`src/rtl/pipe_hazard_ctrl_pkg.sv`:
```
// ---------------------------------------------------------------------------
// pipe_hazard_ctrl_pkg
//   Shared encodings for the pipeline hazard controller. It holds the EX
//   operand-forwarding select codes, the sequencing FSM state encodings and
//   a helper that picks the forwarding source for one EX operand.
// ---------------------------------------------------------------------------
package pipe_hazard_ctrl_pkg;

    localparam int REG_W = 5;

    // EX operand source select
    typedef enum logic [1:0] {
        FWD_RF  = 2'b00,   // register file value
        FWD_WB  = 2'b01,   // result currently in WB
        FWD_MEM = 2'b10    // result currently in MEM
    } fwd_sel_t;

    // Sequencing FSM
    typedef enum logic [1:0] {
        RUN  = 2'b00,
        HOLD = 2'b01,
        ERR  = 2'b10
    } ctrl_state_t;

    // Forwarding source for one EX source register. The younger MEM result
    // wins over WB. x0 is never forwarded because it is hard-wired to zero.
    function automatic fwd_sel_t fwd_select(
        input logic [REG_W-1:0] src,
        input logic             mem_regwrite,
        input logic [REG_W-1:0] mem_rd,
        input logic             wb_regwrite,
        input logic [REG_W-1:0] wb_rd
    );
        if (mem_regwrite && (mem_rd != '0) && (mem_rd == src)) return FWD_MEM;
        if (wb_regwrite && (wb_rd != '0) && (wb_rd == src))    return FWD_WB;
        return FWD_RF;
    endfunction

endpackage

```
`src/rtl/pipe_hazard_ctrl_sat_counter.sv`:
```
// ---------------------------------------------------------------------------
// sat_counter
//   Event counter that counts up by one while inc is high and sticks at
//   all-ones instead of wrapping.
// Ports:
//   clk  in   rising-edge clock
//   rst  in   asynchronous, active-high reset (clears q)
//   inc  in   count this cycle
//   q    out  CNT_W-bit count value
// ---------------------------------------------------------------------------
module sat_counter #(
    parameter int CNT_W = 32
) (
    input  logic             clk,
    input  logic             rst,
    input  logic             inc,
    output logic [CNT_W-1:0] q
);

    // NOTE: sequential state uses non-blocking assignments so every flop
    // samples the values from before the clock edge.
    always_ff @(posedge clk or posedge rst) begin
        if (rst) begin
            q <= '0;
        end else if (inc && (q != '1)) begin
            q <= q + CNT_W'(1);
        end
    end

endmodule

```
`src/rtl/pipe_hazard_ctrl.sv`:
```
// ---------------------------------------------------------------------------
// pipe_hazard_ctrl
//   Hazard and sequencing controller for the 5-stage pipeline. It produces
//   the stall/flush controls for PC, IF/ID and ID/EX and the EX operand
//   forwarding selects. It also produces a global hold while a data-memory
//   access is pending, and it moves to a sticky error state when the wait
//   lasts too long. Three saturating counters record hold cycles, load-use
//   bubbles and redirects.
// Parameters:
//   MEM_TIMEOUT  consecutive dmem wait cycles tolerated in HOLD (0 = never time out)
//   CNT_W        performance counter width
// Ports:
//   clk, rst                     clock / async active-high reset
//   id_rs1, id_rs2               ID source registers
//   id_use_rs1, id_use_rs2       ID instruction really reads rs1 / rs2
//   ex_rs1, ex_rs2, ex_rd        EX source and destination registers
//   ex_memread                   EX instruction is a load
//   ex_redirect                  branch taken / jump resolved in EX
//   mem_rd, mem_regwrite         MEM destination / write enable
//   wb_rd, wb_regwrite           WB destination / write enable
//   dmem_req, dmem_ready         data-memory access pending / completing
//   pc_stall, if_id_stall        PC and IF/ID hold
//   if_id_flush, id_ex_flush     load zeros into IF/ID, ID/EX
//   id_ex_stall                  ID/EX takes a bubble
//   npc_redirect                 PC takes the EX target
//   pipe_hold                    every stage register holds
//   fwd_a, fwd_b                 EX operand selects (fwd_sel_t codes)
//   mem_err                      sticky memory timeout error
//   cnt_hold, cnt_bubble, cnt_flush  saturating event counters
// ---------------------------------------------------------------------------
module pipe_hazard_ctrl
    import pipe_hazard_ctrl_pkg::*;
#(
    parameter int MEM_TIMEOUT = 16,
    parameter int CNT_W       = 32
) (
    input  logic             clk,
    input  logic             rst,
    input  logic [4:0]       id_rs1,
    input  logic [4:0]       id_rs2,
    input  logic             id_use_rs1,
    input  logic             id_use_rs2,
    input  logic [4:0]       ex_rs1,
    input  logic [4:0]       ex_rs2,
    input  logic [4:0]       ex_rd,
    input  logic             ex_memread,
    input  logic             ex_redirect,
    input  logic [4:0]       mem_rd,
    input  logic             mem_regwrite,
    input  logic [4:0]       wb_rd,
    input  logic             wb_regwrite,
    input  logic             dmem_req,
    input  logic             dmem_ready,
    output logic             pc_stall,
    output logic             if_id_stall,
    output logic             if_id_flush,
    output logic             id_ex_stall,
    output logic             id_ex_flush,
    output logic             npc_redirect,
    output logic             pipe_hold,
    output logic [1:0]       fwd_a,
    output logic [1:0]       fwd_b,
    output logic             mem_err,
    output logic [CNT_W-1:0] cnt_hold,
    output logic [CNT_W-1:0] cnt_bubble,
    output logic [CNT_W-1:0] cnt_flush
);

    // The wait counter only has to reach MEM_TIMEOUT. It saturates, so it
    // cannot wrap when the timeout is disabled.
    localparam int                WAIT_W      = (MEM_TIMEOUT < 1) ? 1 : $clog2(MEM_TIMEOUT + 1);
    localparam logic [WAIT_W-1:0] TIMEOUT_VAL = WAIT_W'(MEM_TIMEOUT);
    localparam bit                TIMEOUT_EN  = (MEM_TIMEOUT != 0);

    ctrl_state_t       state;
    logic [WAIT_W-1:0] wait_cnt;
    logic              mem_wait;
    logic              lduse;

    // A memory that is ready in the same cycle it is requested causes no wait.
    assign mem_wait = dmem_req & ~dmem_ready;

    // The load in EX writes a register that the ID instruction reads.
    assign lduse = ex_memread && (ex_rd != '0) &&
                   ((id_use_rs1 && (ex_rd == id_rs1)) ||
                    (id_use_rs2 && (ex_rd == id_rs2)));

    // -----------------------------------------------------------------------
    // Pipeline controls, highest priority first: ERR, memory wait, redirect,
    // load-use. A redirect wins over load-use because the ID instruction is
    // squashed anyway. A memory wait freezes EX, so a pending redirect is
    // presented again once the wait ends.
    // -----------------------------------------------------------------------
    always_comb begin
        // NOTE: every output gets a default before the branches, so no path
        // leaves one unassigned and no latch is inferred.
        pc_stall     = 1'b0;
        if_id_stall  = 1'b0;
        if_id_flush  = 1'b0;
        id_ex_stall  = 1'b0;
        id_ex_flush  = 1'b0;
        npc_redirect = 1'b0;
        pipe_hold    = 1'b0;
        fwd_a        = FWD_RF;
        fwd_b        = FWD_RF;

        if (!rst) begin
            if (state == ERR) begin
                pipe_hold = 1'b1;
            end else begin
                if (mem_wait) begin
                    pipe_hold = 1'b1;
                end else if (ex_redirect) begin
                    npc_redirect = 1'b1;
                    if_id_flush  = 1'b1;
                    id_ex_flush  = 1'b1;
                end else if (lduse) begin
                    pc_stall    = 1'b1;
                    if_id_stall = 1'b1;
                    id_ex_stall = 1'b1;
                end
                fwd_a = fwd_select(ex_rs1, mem_regwrite, mem_rd, wb_regwrite, wb_rd);
                fwd_b = fwd_select(ex_rs2, mem_regwrite, mem_rd, wb_regwrite, wb_rd);
            end
        end
    end

    // -----------------------------------------------------------------------
    // Sequencing FSM. wait_cnt holds the number of consecutive wait cycles
    // already seen. The timeout fires on the wait cycle after MEM_TIMEOUT
    // such cycles.
    // -----------------------------------------------------------------------
    always_ff @(posedge clk or posedge rst) begin
        if (rst) begin
            state    <= RUN;
            wait_cnt <= '0;
            mem_err  <= 1'b0;
        end else begin
            case (state)
                RUN: begin
                    if (mem_wait) begin
                        state    <= HOLD;
                        wait_cnt <= WAIT_W'(1);
                    end
                end
                HOLD: begin
                    if (!mem_wait) begin
                        state    <= RUN;
                        wait_cnt <= '0;
                    end else if (TIMEOUT_EN && (wait_cnt == TIMEOUT_VAL)) begin
                        state   <= ERR;
                        mem_err <= 1'b1;
                    end else if (wait_cnt != '1) begin
                        wait_cnt <= wait_cnt + WAIT_W'(1);
                    end
                end
                ERR: begin
                    mem_err <= 1'b1;
                end
                default: begin
                    state    <= RUN;
                    wait_cnt <= '0;
                end
            endcase
        end
    end

    // The controls above are mutually exclusive, so at most one counter
    // advances in any cycle.
    sat_counter #(.CNT_W(CNT_W)) u_cnt_hold (
        .clk (clk),
        .rst (rst),
        .inc (pipe_hold),
        .q   (cnt_hold)
    );

    sat_counter #(.CNT_W(CNT_W)) u_cnt_bubble (
        .clk (clk),
        .rst (rst),
        .inc (id_ex_stall),
        .q   (cnt_bubble)
    );

    sat_counter #(.CNT_W(CNT_W)) u_cnt_flush (
        .clk (clk),
        .rst (rst),
        .inc (npc_redirect),
        .q   (cnt_flush)
    );

endmodule

```
`config.mk`:
```
export PLATFORM = asap7
export DESIGN_NAME = pipe_hazard_ctrl
export DESIGN_NICKNAME = d
export VERILOG_FILES = /design/src/rtl/pipe_hazard_ctrl_pkg.sv /design/src/rtl/pipe_hazard_ctrl_sat_counter.sv /design/src/rtl/pipe_hazard_ctrl.sv
export SDC_FILE = /design/constraint.sdc
export NUM_CORES = 1
export LEC_CHECK = 0
export ABC_AREA = 1
export BUFFER_PORTS_ARGS = -buffer_cell BUFx2_ASAP7_75t_R
export CAP_MARGIN = 10
export CORE_MARGIN = 1
export CORE_UTILIZATION = 23
export CORNER = BC
export CTS_CLUSTER_DIAMETER = 5
export DETAILED_ROUTE_END_ITERATION = 12
export PLACE_DENSITY = 0.44
export REMOVE_ABC_BUFFERS = 1
export SKIP_CTS_REPAIR_TIMING = 1
export SLEW_MARGIN = 30
export SYNTH_ARGS = -nofsm -noshare
export SYNTH_HDL_FRONTEND = slang
export SYNTH_SLANG_ARGS = --single-unit
```
`constraint.sdc`:
```
# times in ps, capacitances in fF
create_clock -name clk -period 468 [get_ports clk]
set_input_delay 46.8 -clock clk [delete_from_list [all_inputs] [get_ports clk]]
set_output_delay 46.8 -clock clk [all_outputs]
set_load 0.5 [all_outputs]
```
`asap7_excerpts/config.mk`:
```
# Excerpt of asap7/config.mk
# The design's config.mk overrides what is set with ?=.
export DONT_USE_CELLS          = *x1p*_ASAP7* *xp*_ASAP7*
export DONT_USE_CELLS          += SDF* ICG*
export MIN_ROUTING_LAYER       ?= M2
export MIN_CLK_ROUTING_LAYER   ?= M4
export MAX_ROUTING_LAYER       ?= M7
```
`asap7_excerpts/tech.lef`:
```
# Excerpt of asap7/lef/asap7_tech_1x_201209.lef
LAYER M1
  TYPE ROUTING ;
  DIRECTION VERTICAL ;
  PITCH 0.036 ;
  WIDTH 0.018 ;
END M1
LAYER M2
  TYPE ROUTING ;
  DIRECTION HORIZONTAL ;
  WIDTH 0.018 ;
  PITCH 0.045 0.036 ;
END M2
LAYER M3
  TYPE ROUTING ;
  DIRECTION VERTICAL ;
  PITCH 0.036 ;
  WIDTH 0.018 ;
END M3
LAYER M4
  TYPE ROUTING ;
  DIRECTION HORIZONTAL ;
  PITCH 0.048 ;
  WIDTH 0.024 ;
END M4
LAYER M5
  TYPE ROUTING ;
  DIRECTION VERTICAL ;
  PITCH 0.048 ;
  WIDTH 0.024 ;
END M5
LAYER M6
  TYPE ROUTING ;
  DIRECTION HORIZONTAL ;
  PITCH 0.064 ;
  WIDTH 0.032 ;
END M6
LAYER M7
  TYPE ROUTING ;
  DIRECTION VERTICAL ;
  PITCH 0.064 ;
  WIDTH 0.032 ;
  TYPE ROUTING ;
  DIRECTION VERTICAL ;
END M7
# Excerpt of asap7/lef/asap7sc7p5t_28_R_1x_220121a.lef
SITE asap7sc7p5t
  CLASS CORE ;
  SIZE 0.054 BY 0.270 ;
END asap7sc7p5t
```
`asap7_excerpts/setRC.tcl`:
```
# Excerpt of asap7/setRC.tcl
# Resistance in kohm and capacitance in fF, per um of wire. Final timing uses extracted values instead.
set_layer_rc -layer M2 -resistance 4.62311E-02 -capacitance 1.84542E-01
set_layer_rc -layer M3 -resistance 3.63251E-02 -capacitance 1.53955E-01
set_layer_rc -layer M4 -resistance 2.03083E-02 -capacitance 1.89434E-01
set_layer_rc -layer M5 -resistance 1.93005E-02 -capacitance 1.71593E-01
set_layer_rc -layer M6 -resistance 1.18619E-02 -capacitance 1.76146E-01
set_layer_rc -layer M7 -resistance 1.25311E-02 -capacitance 1.47030E-01
set_wire_rc -signal -resistance 3.23151E-02 -capacitance 1.73323E-01
set_wire_rc -clock -resistance 5.13971E-02 -capacitance 1.44549E-01
```
`asap7_excerpts/cells.lib`:
```
/* Excerpt of the cell library that the flow read, with its values unchanged. Cells: for some kinds
   of gate, the type with the most instances after synthesis of the first run. Some cells of the
   worst setup path after layout of the first run are included. Some of that path's arcs have their
   delay table, in full. Of an arc's conditions, only those that set its delay on the path are kept.
   The other tables are samples, cut to their first index points. All files have the units and
   conditions of the first. Other cells, attributes and tables are omitted. */
/* asap7/lib/NLDM/asap7sc7p5t_AO_RVT_FF_nldm_211120.lib.gz */
library (asap7sc7p5t_AO_RVT_FF_nldm_211120) {
  delay_model : table_lookup;
  capacitive_load_unit (1,ff);
  leakage_power_unit : "1pW";
  time_unit : "1ps";
  voltage_unit : "1V";
  nom_temperature : 0;
  nom_voltage : 0.77;
  operating_conditions (PVT_0P77V_0C) {
    process : 1;
    temperature : 0;
    voltage : 0.77;
  }
  lu_table_template (delay_template_7x7_x1) {
    variable_1 : input_net_transition;
    variable_2 : total_output_net_capacitance;
  }
  cell (AOI21x1_ASAP7_75t_R) {
    area : 0.11664;
    pin (Y) {
      direction : output;
      function : "(!A1 * !B) + (!A2 * !B)";
      timing () {
        related_pin : "B";
        timing_sense : negative_unate;
        timing_type : combinational;
        when : "(A1 * !A2)";
        cell_rise (delay_template_7x7_x1) {
          index_1 ("5, 10, 20, 40, 80, 160, 320");
          index_2 ("0.36, 0.72, 1.44, 2.88, 5.76, 11.52, 23.04");
          values ( \
            "6.58224, 7.57425, 9.47029, 13.229, 20.5693, 35.1955, 64.3612", \
            "8.05003, 9.04459, 10.9626, 14.6989, 22.0752, 36.696, 65.8836", \
            "10.1169, 11.4443, 13.8547, 17.8818, 25.2913, 39.8242, 68.9943", \
            "12.9424, 14.6526, 17.8209, 23.0963, 31.6689, 46.3363, 75.462", \
            "16.785, 19.029, 23.0274, 29.9133, 41.2563, 59.0409, 88.1461", \
            "22.3696, 25.2988, 30.3598, 39.3327, 54.1722, 77.5126, 113.554", \
            "30.5717, 34.2711, 40.972, 52.4448, 71.599, 102.22, 149.492" \
          );
        }
      }
    }
    pin (A1) {
      direction : input;
      capacitance : 1.23979;
    }
    pin (A2) {
      direction : input;
      capacitance : 1.08977;
    }
    pin (B) {
      direction : input;
      capacitance : 1.24162;
    }
  }
}
/* asap7/lib/NLDM/asap7sc7p5t_INVBUF_RVT_FF_nldm_220122.lib.gz */
library (asap7sc7p5t_INVBUF_RVT_FF_nldm_211120) {
  cell (INVx1_ASAP7_75t_R) {
    area : 0.04374;
    leakage_power () {
      value : 32.6162;
    }
    pin (Y) {
      direction : output;
      function : "!A";
    }
    pin (A) {
      direction : input;
      capacitance : 0.683716;
    }
  }
}
/* asap7/lib/NLDM/asap7sc7p5t_SIMPLE_RVT_FF_nldm_211120.lib.gz */
library (asap7sc7p5t_SIMPLE_RVT_FF_nldm_250407) {
  lu_table_template (delay_template_7x7) {
    variable_1 : input_net_transition;
    variable_2 : total_output_net_capacitance;
  }
  power_lut_template (power_template_7x7) {
    variable_1 : input_transition_time;
    variable_2 : total_output_net_capacitance;
  }
  cell (NAND2x1_ASAP7_75t_R) {
    area : 0.08748;
    cell_leakage_power : 73.0228;
    leakage_power () {
      value : 73.0228;
    }
    pin (Y) {
      direction : output;
      function : "(!A) + (!B)";
    }
    pin (A) {
      direction : input;
      capacitance : 1.07898;
    }
    pin (B) {
      direction : input;
      capacitance : 1.08055;
    }
  }
  cell (NOR2x1_ASAP7_75t_R) {
    area : 0.08748;
    cell_leakage_power : 45.8729;
    leakage_power () {
      value : 45.8729;
    }
    pin (Y) {
      direction : output;
      function : "(!A * !B)";
    }
    pin (A) {
      direction : input;
      capacitance : 1.08944;
    }
    pin (B) {
      direction : input;
      capacitance : 1.10419;
    }
  }
  cell (NOR2x2_ASAP7_75t_R) {
    area : 0.1458;
    pin (Y) {
      direction : output;
      function : "(!A * !B)";
      timing () {
        related_pin : "B";
        timing_sense : negative_unate;
        timing_type : combinational;
        cell_rise (delay_template_7x7) {
          index_1 ("5, 10, 20, 40, 80, 160, 320");
          index_2 ("1.44, 2.88, 5.76, 11.52, 23.04, 46.08, 92.16");
          values ( \
            "6.09016, 8.06951, 11.8775, 19.3542, 34.1921, 63.8194, 123.039", \
            "7.48035, 9.57951, 13.4041, 20.9057, 35.7729, 65.4195, 124.63", \
            "9.25752, 12.0381, 16.54, 24.08, 38.9748, 68.6449, 127.871", \
            "11.6423, 15.2468, 21.14, 30.3126, 45.4381, 75.0007, 134.34", \
            "14.76, 19.5049, 27.2185, 39.2934, 57.8292, 88.1072, 147.358", \
            "18.9692, 25.131, 35.1373, 51.0353, 75.4672, 112.901, 173.518", \
            "24.5708, 32.5985, 45.5831, 66.4232, 98.5469, 147.987, 223.113" \
          );
        }
      }
    }
    pin (A) {
      direction : input;
      capacitance : 2.10831;
    }
    pin (B) {
      direction : input;
      capacitance : 2.22658;
    }
  }
  cell (XOR2x2_ASAP7_75t_R) {
    area : 0.16038;
    cell_leakage_power : 157.72;
    leakage_power () {
      value : 157.72;
    }
    pin (Y) {
      direction : output;
      function : "(A * !B) + (!A * B)";
      internal_power () {
        related_pin : "B";
        rise_power (power_template_7x7) {
          index_1 ("5, 10, 20");
          index_2 ("1.44, 2.88");
          values ( \
            "1.3127, 1.32641", \
            "1.30027, 1.31675", \
            "1.29323, 1.30869" \
          );
        }
      }
    }
    pin (A) {
      direction : input;
      capacitance : 0.995826;
    }
    pin (B) {
      direction : input;
      capacitance : 1.08174;
    }
  }
}
/* asap7/lib/NLDM/asap7sc7p5t_SEQ_RVT_FF_nldm_220123.lib */
library (asap7sc7p5t_SEQ_RVT_FF_nldm_220123) {
  power_lut_template (passive_power_template_7x1) {
    variable_1 : input_transition_time;
  }
  cell (DFFASRHQNx1_ASAP7_75t_R) {
    area : 0.37908;
    leakage_power () {
      value : 190.671;
    }
    pin (QN) {
      direction : output;
      function : "IQN";
    }
    pin (CLK) {
      direction : input;
      capacitance : 0.503152;
      internal_power () {
        when : "(!D * !RESETN * !SETN * !QN)";
        rise_power (passive_power_template_7x1) {
          index_1 ("5, 10");
          values ( \
            "0.3345, 0.32966" \
          );
        }
      }
    }
    pin (D) {
      direction : input;
      capacitance : 0.623429;
    }
    pin (RESETN) {
      direction : input;
      capacitance : 0.802909;
    }
    pin (SETN) {
      direction : input;
      capacitance : 1.16446;
    }
    ff (IQN,IQNN) {
      clear : "!SETN";
      clocked_on : "CLK";
      next_state : "!D";
      preset : "!RESETN";
    }
  }
}
```
Yosys cells after proc, flatten, opt, wreduce, memory -nomap -nowiden

Cells that the tools add are included.

Input bits: 45
Register bits: 104

Multiplexer cells: 50
Reduce and logical (&&, ||, !) cells: 22
$add $sub $neg: 4
Bitwise logic cells: 3
Equality and inequality tests: 19

Operators with widths:

| operator              | number |
|---|---|
| $add 32x1->32 const B | 3 |
| $ne 32x32->1 const B  | 3 |
| $eq 5x5->1            | 6 |
| $mux 2                | 15 |
| $mux 1                | 28 |
| $mux 5                | 4 |
| $pmux 5 s3            | 1 |
| $reduce_bool 5->1     | 3 |
| $logic_and 1x1->1     | 13 |
| $ne 3x3->1 const B    | 3 |
| $ne 2x2->1 const B    | 3 |
| $pmux 2 s3            | 1 |
| $reduce_and 3->1      | 2 |
| $add 5x1->5 const B   | 1 |
| $eq 5x5->1 const B    | 1 |
| $ne 5x5->1 const B    | 1 |
| $reduce_and 4->1      | 1 |
| $eq 2x1->1 const B    | 1 |
| $eq 2x2->1 const B    | 1 |
| $logic_not 2->1       | 1 |
| $not 1->1             | 2 |
| $pmux 1 s2            | 1 |
| $reduce_bool 2->1     | 1 |
| $and 1x1->1           | 1 |
| $logic_or 1x1->1      | 1 |

Logic depth before layout (Yosys ltp)

Gate-level depths: netlist of the first run.

Depth after elaboration: 13
Depth in mapped cells: 11

Modules after synthesis

A second synthesis of the first run with hierarchy kept.

Cells, all modules: 1044
Area, all modules: 132.605 um2

Modules (own cells, without submodules):

| module                         | instances | area an instance (um2) | cells each |
|---|---|---|---|
| sat_counter (u_cnt_bubble ...) | 2         | 38.520                 | 306 |
| sat_counter (u_cnt_hold)       | 1         | 37.252                 | 287 |
| pipe_hazard_ctrl               | 1         | 18.312                 | 145 |

Worst setup path after synthesis of the first run

Ideal clock, no wire load.

Kind: input port to output port
Start: input port rst
End: output port if_id_stall
Arrival: 410.1 ps
Buffers on the path: 2
Required time: 421.2 ps
Cell stages on the path: 7
Path slack: 11.1 ps
Path through: INVx1 AND3x1 AND2x2 NAND2x1 AOI21x1 BUFx3 BUFx2

Cells in the longest elaborated chain, start to end: 1

Ends and longest elaborated chain:

| element         | line                   | text |
|---|---|---|
| start, declared | pipe_hazard_ctrl.sv:38 | `input logic rst,` |
| $mux 1          | n/a                    |  |
| end, declared   | pipe_hazard_ctrl.sv:55 | `output logic if_id_stall,` |

No other way between the ends.

Final worst setup path of the first run

Start: register state[0]
End: output port pc_stall

Cells in the longest elaborated chain, start to end: 3

Ends and longest elaborated chain:

| element                | line                    | text |
|---|---|---|
| start, declared        | pipe_hazard_ctrl.sv:75  | `ctrl_state_t state;` |
| start signal, assigned | pipe_hazard_ctrl.sv:135 | `state <= RUN;` |
| start signal, assigned | pipe_hazard_ctrl.sv:142 | `state <= HOLD;` |
| start signal, assigned | pipe_hazard_ctrl.sv:148 | `state <= RUN;` |
| $eq 2x2->1             | pipe_hazard_ctrl.sv:108 | `if (state == ERR) begin` |
| $mux 1                 | pipe_hazard_ctrl.sv:108 |  |
| $mux 1                 | pipe_hazard_ctrl.sv:107 | `if (!rst) begin` |
| end, declared          | pipe_hazard_ctrl.sv:54  | `output logic pc_stall,` |

No other way between the ends.

Cells and area after synthesis of the first run, for the excerpt's cell types

Cells by type:

| cell             | number | area of all instances (um2) |
|---|---|---|
| INVx1            | 143    | 6.255 |
| NOR2x1           | 125    | 10.935 |
| NAND2x1          | 110    | 9.623 |
| DFFASRHQNx1      | 104    | 39.424 |
| XOR2x2           | 81     | 12.991 |
| AOI21x1          | 17     | 1.983 |
| NOR2x2           | 15     | 2.187 |
| other types (30) | 261    | 31.464 |
| all cells        | 856    | 114.861 |

Worst setup path after layout of the first run, arc by arc

With extracted wires. A load is pins plus wire; the timer also models wire resistance, so a delay can differ from the table's value at that load.

Kind: flip-flop to output port
Clock arrival at the launching flip-flop: 44.9 ps

Arc by arc:

| cell        | pins      | edges        | input wire delay (ps) | input slew (ps) | output load (fF) | arc delay (ps) | arrival at the output (ps) |
|---|---|---|---|---|---|---|---|
| DFFASRHQNx1 | CLK to QN | rise to fall | 0.0                   | 15.7            | 4.80             | 56.2           | 101.1 |
| INVx2       | A to Y    | fall to rise | 0.3                   | 38.1            | 3.45             | 15.7           | 117.1 |
| NOR2x1      | B to Y    | rise to fall | 0.3                   | 19.8            | 3.52             | 16.9           | 134.2 |
| NOR2x2      | B to Y    | fall to rise | 0.4                   | 28.1            | 2.89             | 13.3           | 147.9 |
| AND2x2      | B to Y    | rise to rise | 0.1                   | 17.0            | 1.26             | 17.5           | 165.6 |
| NAND2x1     | B to Y    | rise to fall | 0.1                   | 8.0             | 3.05             | 10.6           | 176.2 |
| AOI21x1     | B to Y    | fall to rise | 0.6                   | 17.5            | 0.75             | 10.9           | 187.7 |
| BUFx3       | A to Y    | rise to rise | 0.1                   | 12.6            | 18.61            | 24.3           | 212.1 |
| BUFx2       | A to Y    | rise to rise | 8.7                   | 51.6            | 0.77             | 21.1           | 241.8 |

Arrival: 241.9 ps
Required time: 421.2 ps
Path slack: 179.3 ps

==> results of run 1 <==
==> how the worst max path moves through the flow <==
| stage | depth (start not counted) | slack, ps | endpoint | from |
|---|---|---|---|---|
| finish | 8 | 179 | pc_stall | state[0] |
| global route | 8 | 165 | if_id_stall | state[0] |
| CTS | 8 | 173 | if_id_stall | state[0] |
| detailed placement | 9 | 181 | u_cnt_bubble.q[0] | ex_rd[0] |
| global placement | 9 | 182 | u_cnt_bubble.q[0] | ex_rd[0] |
| floorplan | 6 | -30 | u_cnt_flush.q[11] | rst |
==> registers in the layout, summed over array words and instances (netlist names) <==
register        flops
u_cnt_bubble.q     32
state               2
u_cnt_hold.q       32
u_cnt_flush.q      32
wait_cnt            5
mem_err             1
==> power by group through the flow <==
stage | logic [mW] | clock network, mW | registers (mW)
CTS | 0.232 | 0.255 | 0.311
floorplan | 0.171 | 0 | 0.315
finish | 0.229 | 0.248 | 0.310
global placement | 0.232 | 0 | 0.317
global route | 0.242 | 0.266 | 0.313
detailed placement | 0.232 | 0 | 0.318
==> per-stage QoR <==
step | cell area [um2] | setup slack, ps | instances | setup TNS, ps | total power [mW]
detailed placement | 133.1 | 180.6 | 1262 | 0 | 0.5493
CTS | 135.7 | 172.8 | 1278 | 0 | 0.7987
global placement | 133.1 | 181.5 | 1262 | 0 | 0.5491
finish | 135.7 | 179.3 | 1278 | 0 | 0.7868
global route | 135.7 | 164.8 | 1278 | 0 | 0.8214
floorplan | 116.8 | -30.50 | 941 | -664.7 | 0.4854
==> kinds of logic after synthesis <==
group | count (synthesis)
AND/OR/NAND/NOR | 371
flip-flops | 104
XOR/XNOR | 97
buffers and inverters | 171
AO/OA/AOI/OAI | 112
other | 1
==> per-layer routing <==
layer,vias up,global-route usage [%]
M2,4314,12.37
M3,277,10.66
M5,0,1.858
M6,0,0
M4,99,2.082
M7,-,0
M1,3016,-
==> cell type report <==
type                       count  area (um2)  share of cell area [%]
tie                          104       4.549                   3.353
multi-input combinational    580       65.93                   48.59
tap                          164       4.782                   3.525
clock inverter                 6      0.7582                  0.5588
sequential                   104       39.42                   29.06
inverter                     153       6.911                   5.094
clock buffer                  10       1.808                   1.332
timing repair buffer         157       11.52                   8.489
==> cell usage after synthesis, types with 4 or more instances <==
master and instances:
NOR2x1 125, AND2x2 24, NOR2x2 15, OR4x1 8, NAND2x1 110, OA21x2 5
XNOR2x2 12, AO21x1 9, AOI21x1 17, AND4x1 9, OAI21x1 70, XOR2x1 4
XOR2x2 81, BUFx12f 4, DFFASRHQNx1 104, BUFx2 4, INVx1 143, AO21x2 4
NAND2x2 11, BUFx6f 5, NAND3x1 26, INVx2 9, AND3x1 19, NOR3x1 16
==> critical path: cells and delay by family (launching register included) <==
family	cells	cell delay, ps
AO/OA/AOI/OAI	1	11
buffers and inverters	3	61
flip-flops	1	56
AND/OR/NAND/NOR	4	58
==> cells in the final DEF (no fill, tap or decap), drive strengths merged <==
master,netlist,routed
OAI22,2,2
DFFASRHQN,104,104
OA21,5,5
OR3,2,2
NOR3,16,16
AND2,24,24
BUF,18,167
OAI21,70,70
NOR2,140,140
TIEHI,1,104
AOI21,17,17
INV,153,158
AO22,1,1
OR5,2,2
NAND3,26,26
AO21,13,13
NAND2,121,121
XOR2,85,85
OA22,1,1
OR4,8,8
OR2,4,4
AOI22,2,2
XNOR2,12,12
CKINVDC,0,1
AND4,9,9
AND3,19,19
AOI211,1,1
==> metrics.cfg, run 1 <==
[cts]
htreeDepth=3
cts_buffers=9
cts_tree=built
cts_sinks=104
cts.clk_slew.worst_paths_ps=16
cts-root-buf=BUFx8
insertion_delay_ps=47
clockBufferDepth=2

[route]
drt_iter0_markers=103
top_layer=M5
wl_m3_mm=1.225
route.detailed.drc=0
drt-m2-wl_mm=1.096
ant_nets=0
via_count=7706
first_pass_iters=3
routed_wl_mm=2.602
wire_per_inst_um=2.036
dr_wl_m4_um=175
viasPerCell=6.030

[grt]
grt_start_max_net_pins=52
gr-total-overflow=0
grt_pass1_vias=7519
grt_pass1_wl_mm=4.031
grt_use_total_pct=5.499

[worst_setup_path]
required_ps=421
worstSetupStartpointType=flop
end_kind=primary output
regToRegSetupSlack_ps=182
critPathMaxFanout=13
reg2regPathDepth=9
crit_type=flop to primary output
max_stage_delay_ps=56
r2r_start=state[0]
cp_slowest_cell=DFFASRHQNx1
cp_data_arrival_time_ps=242
cp_cell_sequence=INVx2 > NOR2x1 > NOR2x2 > AND2x2 > NAND2x1 > AOI21x1 > BUFx3 > BUFx2
r2r-end=u_cnt_bubble.q[0]

[floorplanning]
ios=153
die_x_um=24.35
die_area_um2=592.8
start_util_pct=23.26
rows=82
core_um2=493.8
fp.dieH_um=24.35

[timing]
holdWs_ps=6.595
tightestPinTransition_ps=155.5
fmax_mhz=3464
max_slew_margin_pct=51.40
hold_viol=0
rsz0062_at_grt=no
skew_ps=3.634
period_minus_slack_ps=288.7
setup_violations=0
finalCritPeriodShare_pct=61.69
drv_slew=0

[yosys]
synth.largest_area_cell=DFFASRHQNx1
synth_cells=856
yosys-top-cells-area=DFFASRHQNx1, XOR2x2, NOR2x1
synthSimpleGateAreaFrac_pct=32.58
synthArstFlopShare_pct=100.0
synth_comb_area_leader=simple AND/OR/NAND/NOR gates
synth_xor_area_share_pct=13.59
synth_compound_area_share_pct=11.22
syn_area_per_cell_um2=0.1342
yosys_warnings=1
synth_fa_ha_area_share_pct=0
seq_area_frac_synth_pct=34.32
synth_top_cell_area_share_pct=34.32
syn_area_um2=114.9
synthFlopType=DFFASRHQNx1
ys_seq_elements=104
synth_cell_types=37

[final_layout]
synthToLayoutAreaGrowth_pct=18.13
n_antenna_cell=0
utilization_pct=27.48
nFillCells=2373
drive_gt1_share_pct=30.61
fin_nets=1154

[power]
pwr-share-clk_pct=31.5
power.density_mw_per_mm2=5799
pwr-share-comb_pct=29.1
p_sw_mw=0.2904
switching_share_pct=36.91
seqPwrFrac_pct=39.4
p_leak_nw=74.64
ir_drop_mv=1.672
p_int_mw=0.4963

[placement]
hpwlAfterDp_mm=2.082
gp_routability_congestion=0.5230
portBuffers=152

[outcome]
outcome=finished, final reports clean

[hold_path]
hold_class=input pin to asynchronous set/reset pin

[run]
maxCapViolCount=0

(Power assumes the default switching activity.)
==> run 2: changes to the inputs <==
Clock period 468 ps to 240 ps, I/O delays scaled along.
==> metrics.cfg, run 2 (synthesis results as in run 1) <==
[grt]
grt_pass1_wl_mm=4.082  ; was 4.031 mm
grt_use_total_pct=5.566  ; was 5.499%
gr-total-overflow=0  ; unchanged
grt_start_max_net_pins=60  ; was 52
grt_pass1_vias=7666  ; was 7519

[route]
first_pass_iters=2  ; was 3
wire_per_inst_um=1.995  ; was 2.036 um
dr_wl_m4_um=148  ; was 175 um
drt-m2-wl_mm=1.113  ; was 1.096 mm
drt_iter0_markers=128  ; was 103
wl_m3_mm=1.262  ; was 1.225 mm
ant_nets=0  ; unchanged
via_count=7779  ; was 7706
routed_wl_mm=2.633  ; was 2.602 mm
viasPerCell=5.893  ; was 6.030
route.detailed.drc=0  ; unchanged

[placement]
place_ws_ps=20.25  ; was 180.6 ps
dp.cells=1295  ; was 1262
gp_routability_congestion=0.5327  ; was 0.5230
hpwlAfterDp_mm=2.161  ; was 2.082 mm
portBuffers=152  ; unchanged

[cts]
cts-root-buf=BUFx8  ; unchanged
cts.clk_slew.worst_paths_ps=15  ; was 16 ps
cts_tree=built  ; unchanged
cts_sinks=104  ; unchanged
insertion_delay_ps=46  ; was 47 ps
cts_buffers=9  ; unchanged
clockBufferDepth=2  ; unchanged
htreeDepth=3  ; unchanged

[timing]
holdWs_ps=5.178  ; was 6.595 ps
tightestPinTransition_ps=249.3  ; was 155.5 ps
layout_setup_ws_ps=8.707  ; was 179.3 ps
skew_ps=3.476  ; was 3.634 ps
final.setup.tns_ps=0  ; unchanged
finalCritPeriodShare_pct=96.37
hold_viol=0  ; unchanged
rsz0062_at_grt=yes  ; was no
max_slew_margin_pct=22.09  ; was 51.40%
fmax_mhz=4324
setup_violations=0  ; unchanged
drv_slew=0  ; unchanged
period_minus_slack_ps=231.3

[final_layout]
n_antenna_cell=0  ; unchanged
area.sequential_um2=39.42  ; unchanged
nFillCells=2366  ; was 2373
mostFrequentLayoutCell=BUFx2  ; unchanged
multi_input_area_um2=66.11  ; was 65.93 um2
synthToLayoutAreaGrowth_pct=21.93  ; was 18.13%
drive_gt1_share_pct=33.30  ; was 30.61%
reg_top3=u_cnt_bubble.q: 32 flops, u_cnt_flush.q: 32 flops, u_cnt_hold.q: 32 flops  ; unchanged
final_cells=1320  ; was 1278
fin_nets=1196  ; was 1154
final_cell_mix=BUFx2, INVx1, NOR2x1  ; unchanged
utilization_pct=28.36  ; was 27.48%

[worst_setup_path]
required_ps=216  ; was 421 ps
worstSetupStartpointType=flop  ; unchanged
regToRegSetupSlack_ps=18  ; was 182 ps
critPathMaxFanout=8  ; was 13
cp_data_arrival_time_ps=207  ; was 242 ps
end_kind=primary output  ; unchanged
crit_type=flop to primary output  ; unchanged

[floorplanning]
fp.dieH_um=24.35  ; unchanged
start_util_pct=23.26  ; unchanged
core_um2=493.8  ; unchanged
rows=82  ; unchanged
die_area_um2=592.8  ; unchanged
ios=153  ; unchanged
die_x_um=24.35  ; unchanged

[run]
maxCapViolCount=0  ; unchanged

[power]
power.density_mw_per_mm2=11060  ; was 5799 mW/mm2
ir_drop_mv=3.886  ; was 1.672 mV
p_leak_nw=79.80  ; was 74.64 nW

[hold_path]
hold_class=input pin to flop  ; was input pin to asynchronous set/reset pin

[outcome]
outcome=finished, final reports clean  ; unchanged

-- run 2: per-stage QoR --
stage	area, um2	power (mW)
global route	140.1	1.616
finish	140.1	1.549
CTS	139.0	1.568
detailed placement	136.1	1.091
global placement	136.1	1.089
floorplan	116.8	0.9465
-- run 2: routing by layer --
layer  GRT usage, %  up-vias  share of wire [%]
M6                0        0                  0
M4            1.931      100                5.6
M5            1.967        0                4.1
M3            10.89      230                 48
M2            12.48     4349                 42
M7                0        -                  0
M1                -     3100                  -
-- run 2: where the power goes --
group / internal, mW / switching (mW)
combinational: 0.241 / 0.243
sequential: 0.529 / 0.0612
clock: 0.196 / 0.280
total: 0.966 / 0.584
-- run 2: critical path: stages, from the launching register on --
cell and delay, ps:
DFFASRHQNx1 49, INVx2 15, NOR2x2 12, NOR2x2 13
AND2x4 16, NAND2x2 7, AOI21x1 15, BUFx6f 17
BUFx3 13
-- run 2: final timing paths --
path	startpoint	end	depth (start not counted)
worst max-delay path	state[0]	pc_stall	8
min in group asynchronous	rst	u_cnt_hold.q[5]	3
worst min-delay path	dmem_ready	state[0]	4
worst min register to register	mem_err	mem_err	1
max in group asynchronous	rst	u_cnt_bubble.q[5]	3
worst max register to register	u_cnt_bubble.q[5]	u_cnt_bubble.q[19]	9
-- run 2: cell type report --
| cell class | count | area share [%] |
|---|---|---|
| tie | 104 | 3.248 |
| inverter | 153 | 4.934 |
| multi-input combinational | 580 | 47.20 |
| clock buffer | 9 | 1.124 |
| sequential | 104 | 28.15 |
| clock inverter | 7 | 0.9786 |
| tap | 164 | 3.415 |
| timing repair buffer | 199 | 10.95 |
==> run 3: changes to the inputs <==
Settings changed: ABC_AREA 1 to default, PLACE_DENSITY 0.44 to 0.45.
==> metrics.cfg, run 3 <==
[timing]
period_minus_slack_ps=241.2  ; was 231.3 ps
finalCritPeriodShare_pct=100.5  ; was 96.37%
rsz0062_at_grt=yes  ; unchanged
drv_slew=0  ; unchanged
layout_setup_ws_ps=-1.177  ; was 8.707 ps
fmax_mhz=4146  ; was 4324 MHz
max_slew_margin_pct=75.04  ; was 22.09%
skew_ps=4.201  ; was 3.476 ps
setup_violations=2  ; was 0
hold_viol=0  ; unchanged
tightestPinTransition_ps=79.89  ; was 249.3 ps

[power]
p_sw_mw=0.4438  ; was 0.5837 mW
pwr-share-clk_pct=27.3  ; was 30.7%
seqPwrFrac_pct=42.1  ; was 38.1%
finalPower_mw=1.332  ; was 1.549 mW
pwr-share-comb_pct=30.6  ; was 31.2%
ir_drop_mv=3.177  ; was 3.886 mV
p_int_mw=0.8880  ; was 0.9656 mW
p_leak_nw=65.46  ; was 79.80 nW
power.density_mw_per_mm2=11540  ; was 11060 mW/mm2
switching_share_pct=33.32  ; was 37.67%

[yosys]
ys_seq_elements=104  ; unchanged
synth_compound_area_share_pct=4.536  ; was 11.22%
synthSimpleGateAreaFrac_pct=22.56  ; was 32.58%
syn_area_um2=86.46  ; was 114.9 um2
synth_cells=574  ; was 856
syn_area_per_cell_um2=0.1506  ; was 0.1342 um2
synth_top_cell_area_share_pct=45.60  ; was 34.32%
yosys_warnings=1  ; unchanged
synth_comb_area_leader=simple AND/OR/NAND/NOR gates  ; unchanged
synth_xor_area_share_pct=20.24  ; was 13.59%
seq_area_frac_synth_pct=45.60  ; was 34.32%
synthArstFlopShare_pct=100.0  ; unchanged
synth_fa_ha_area_share_pct=0  ; unchanged
yosys.cell_count.top_type=INVx1  ; unchanged
synth.largest_area_cell=DFFASRHQNx1  ; unchanged
ys_top_cells_by_count=INVx1, DFFASRHQNx1, XNOR2x2  ; was INVx1, NOR2x1, NAND2x1
synth_cell_types=30  ; was 37
synthFlopType=DFFASRHQNx1  ; unchanged
yosys-top-cells-area=DFFASRHQNx1, XNOR2x2, OR4x1  ; was DFFASRHQNx1, XOR2x2, NOR2x1

[worst_setup_path]
cp_num_buf_inv=1  ; was 3
crit_top_cell=OR4x1  ; was NOR2x2
required_ps=279  ; was 216 ps
critPathTopFamily=simple AND/OR/NAND/NOR gates  ; was flip-flops
cp_data_arrival_time_ps=280  ; was 207 ps
cp_cell_sequence=OR4x1 > OR4x1 > OR4x2 > NOR3x2 > BUFx6f > OR5x1 > XNOR2x2  ; was INVx2 > NOR2x2 > NOR2x2 > AND2x4 > NAND2x2 > AOI21x1 > BUFx6f > BUFx3
max_stage_delay_ps=52  ; was 49 ps
cp_slowest_cell=DFFASRHQNx1  ; unchanged
end_kind=flop  ; was primary output
crit_type=flop to flop  ; was flop to primary output
critPathMaxFanout=10  ; was 8
worstSetupStartpointType=flop  ; unchanged

[placement]
gp_routability_congestion=0.5525  ; was 0.5327
portBuffers=152  ; unchanged
hpwlAfterDp_mm=1.673  ; was 2.161 mm
placed_area_um2=112.3  ; was 136.1 um2

[route]
routed_wl_mm=2.078  ; was 2.633 mm
drt_iter0_markers=77  ; was 128
viasPerCell=6.044  ; was 5.893
first_pass_iters=3  ; was 2
ant_nets=0  ; unchanged
via_count=6425  ; was 7779
wire_per_inst_um=1.955  ; was 1.995 um
route.detailed.drc=0  ; unchanged

[run]
maxCapViolCount=0  ; unchanged

[floorplanning]
rows=71  ; was 82
fp.dieH_um=21.39  ; was 24.35 um
core_um2=370.6  ; was 493.8 um2
die_x_um=21.39  ; was 24.35 um
die_area_um2=457.4  ; was 592.8 um2
start_util_pct=23.33  ; was 23.26%
ios=153  ; unchanged

[cts]
cts_buffers=9  ; unchanged
insertion_delay_ps=52  ; was 46 ps
clockBufferDepth=2  ; unchanged
cts_sinks=104  ; unchanged
htreeDepth=3  ; unchanged
cts-root-buf=BUFx4  ; was BUFx8
cts_tree=built  ; unchanged
cts.clk_slew.worst_paths_ps=24  ; was 15 ps

[final_layout]
stdcell_area_um2=115.4  ; was 140.1 um2
n_antenna_cell=0  ; unchanged
reg_top3=u_cnt_bubble.q: 32 flops, u_cnt_flush.q: 32 flops, u_cnt_hold.q: 32 flops  ; unchanged
mostFrequentLayoutCell=BUFx2  ; unchanged
fin_nets=962  ; was 1196
synthToLayoutAreaGrowth_pct=33.46  ; was 21.93%
final_cell_mix=BUFx2, INVx1, DFFASRHQNx1, TIEHIx1, XNOR2x2  ; was BUFx2, INVx1, NOR2x1
drive_gt1_share_pct=44.84  ; was 33.30%

[outcome]
outcome=complete, but fails checks  ; was finished, final reports clean
violations=negative setup slack

[grt]
gr-total-overflow=0  ; unchanged
grt_pass1_vias=6074  ; was 7666
grt_use_total_pct=5.578  ; was 5.566%
grt_start_max_net_pins=29  ; was 60
grt_pass1_wl_mm=3.222  ; was 4.082 mm

[hold_path]
hold_class=input pin to asynchronous set/reset pin  ; was input pin to flop

==> run 3: layout make-up <==
class	instances	area [um2]
multi-input combinational	342	41.17
timing repair buffer	245	19.60
fill	1778	255.2
tap	142	4.141
clock inverter	4	0.3353
inverter	111	4.943
tie	104	4.549
sequential	104	39.42
clock buffer	11	1.225
==> run 3: logic make-up (layout without fill, tap and decap cells) <==
family                 Yosys count  in the layout
AO/OA/AOI/OAI                   34             34
XOR/XNOR                       109            109
buffers and inverters          127            371
flip-flops                     104            104
other                            1            104
AND/OR/NAND/NOR                199            199
==> run 3: power by group through the flow <==
stage	registers, mW	logic [mW]	clock network (mW)
3_5_place_dp	0.575	0.407	0
2_1_floorplan	0.597	0.217	0
5_1_grt	0.565	0.432	0.398
4_1_cts	0.561	0.408	0.380
6_report	0.561	0.407	0.364
3_3_place_gp	0.575	0.409	0
==> run 3: worst paths after layout <==
path,startpoint,endpoint,slack (ps),depth (start not counted)
min reg2reg,u_cnt_bubble.q[31],u_cnt_bubble.q[31],41,1
max reg2reg,u_cnt_bubble.q[10],u_cnt_bubble.q[3],-1,7
max in group asynchronous,rst,u_cnt_bubble.q[31],168,4
min in group clk,dmem_req,state[0],15,5
max,u_cnt_bubble.q[10],u_cnt_bubble.q[3],-1,7
min,rst,u_cnt_hold.q[14],5,3
==> run 3: per-stage QoR <==
step           setup slack, ps  setup TNS [ps]  hold WS [ps]  util [%]  std cells
5_1_grt                 -7.823          -184.3         3.009     31.14       1063
6_report                -1.177          -2.195         5.049     31.14       1063
2_1_floorplan           -62.01           -1692         33.25         -        661
4_1_cts                 -20.26          -100.1        -10.08     30.71       1051
3_3_place_gp            -5.050          -6.560         40.82     30.29       1036
3_5_place_dp            -6.877          -10.93         40.31     30.29       1036
==> run 3: routing by layer <==
metal  global-route usage, %  vias up  routed length, um
M1                         -     2489                  -
M2                     12.36     3581                873
M3                     10.42      283                951
M4                     3.001       72                184
M5                     1.673        0                 68
M6                         0        0                  0
M7                         0        -                  0
==> run 3: worst min-delay path, cell delays in order <==
cell   delay [ps]
BUFx2          11
BUFx2          16
INVx2          32
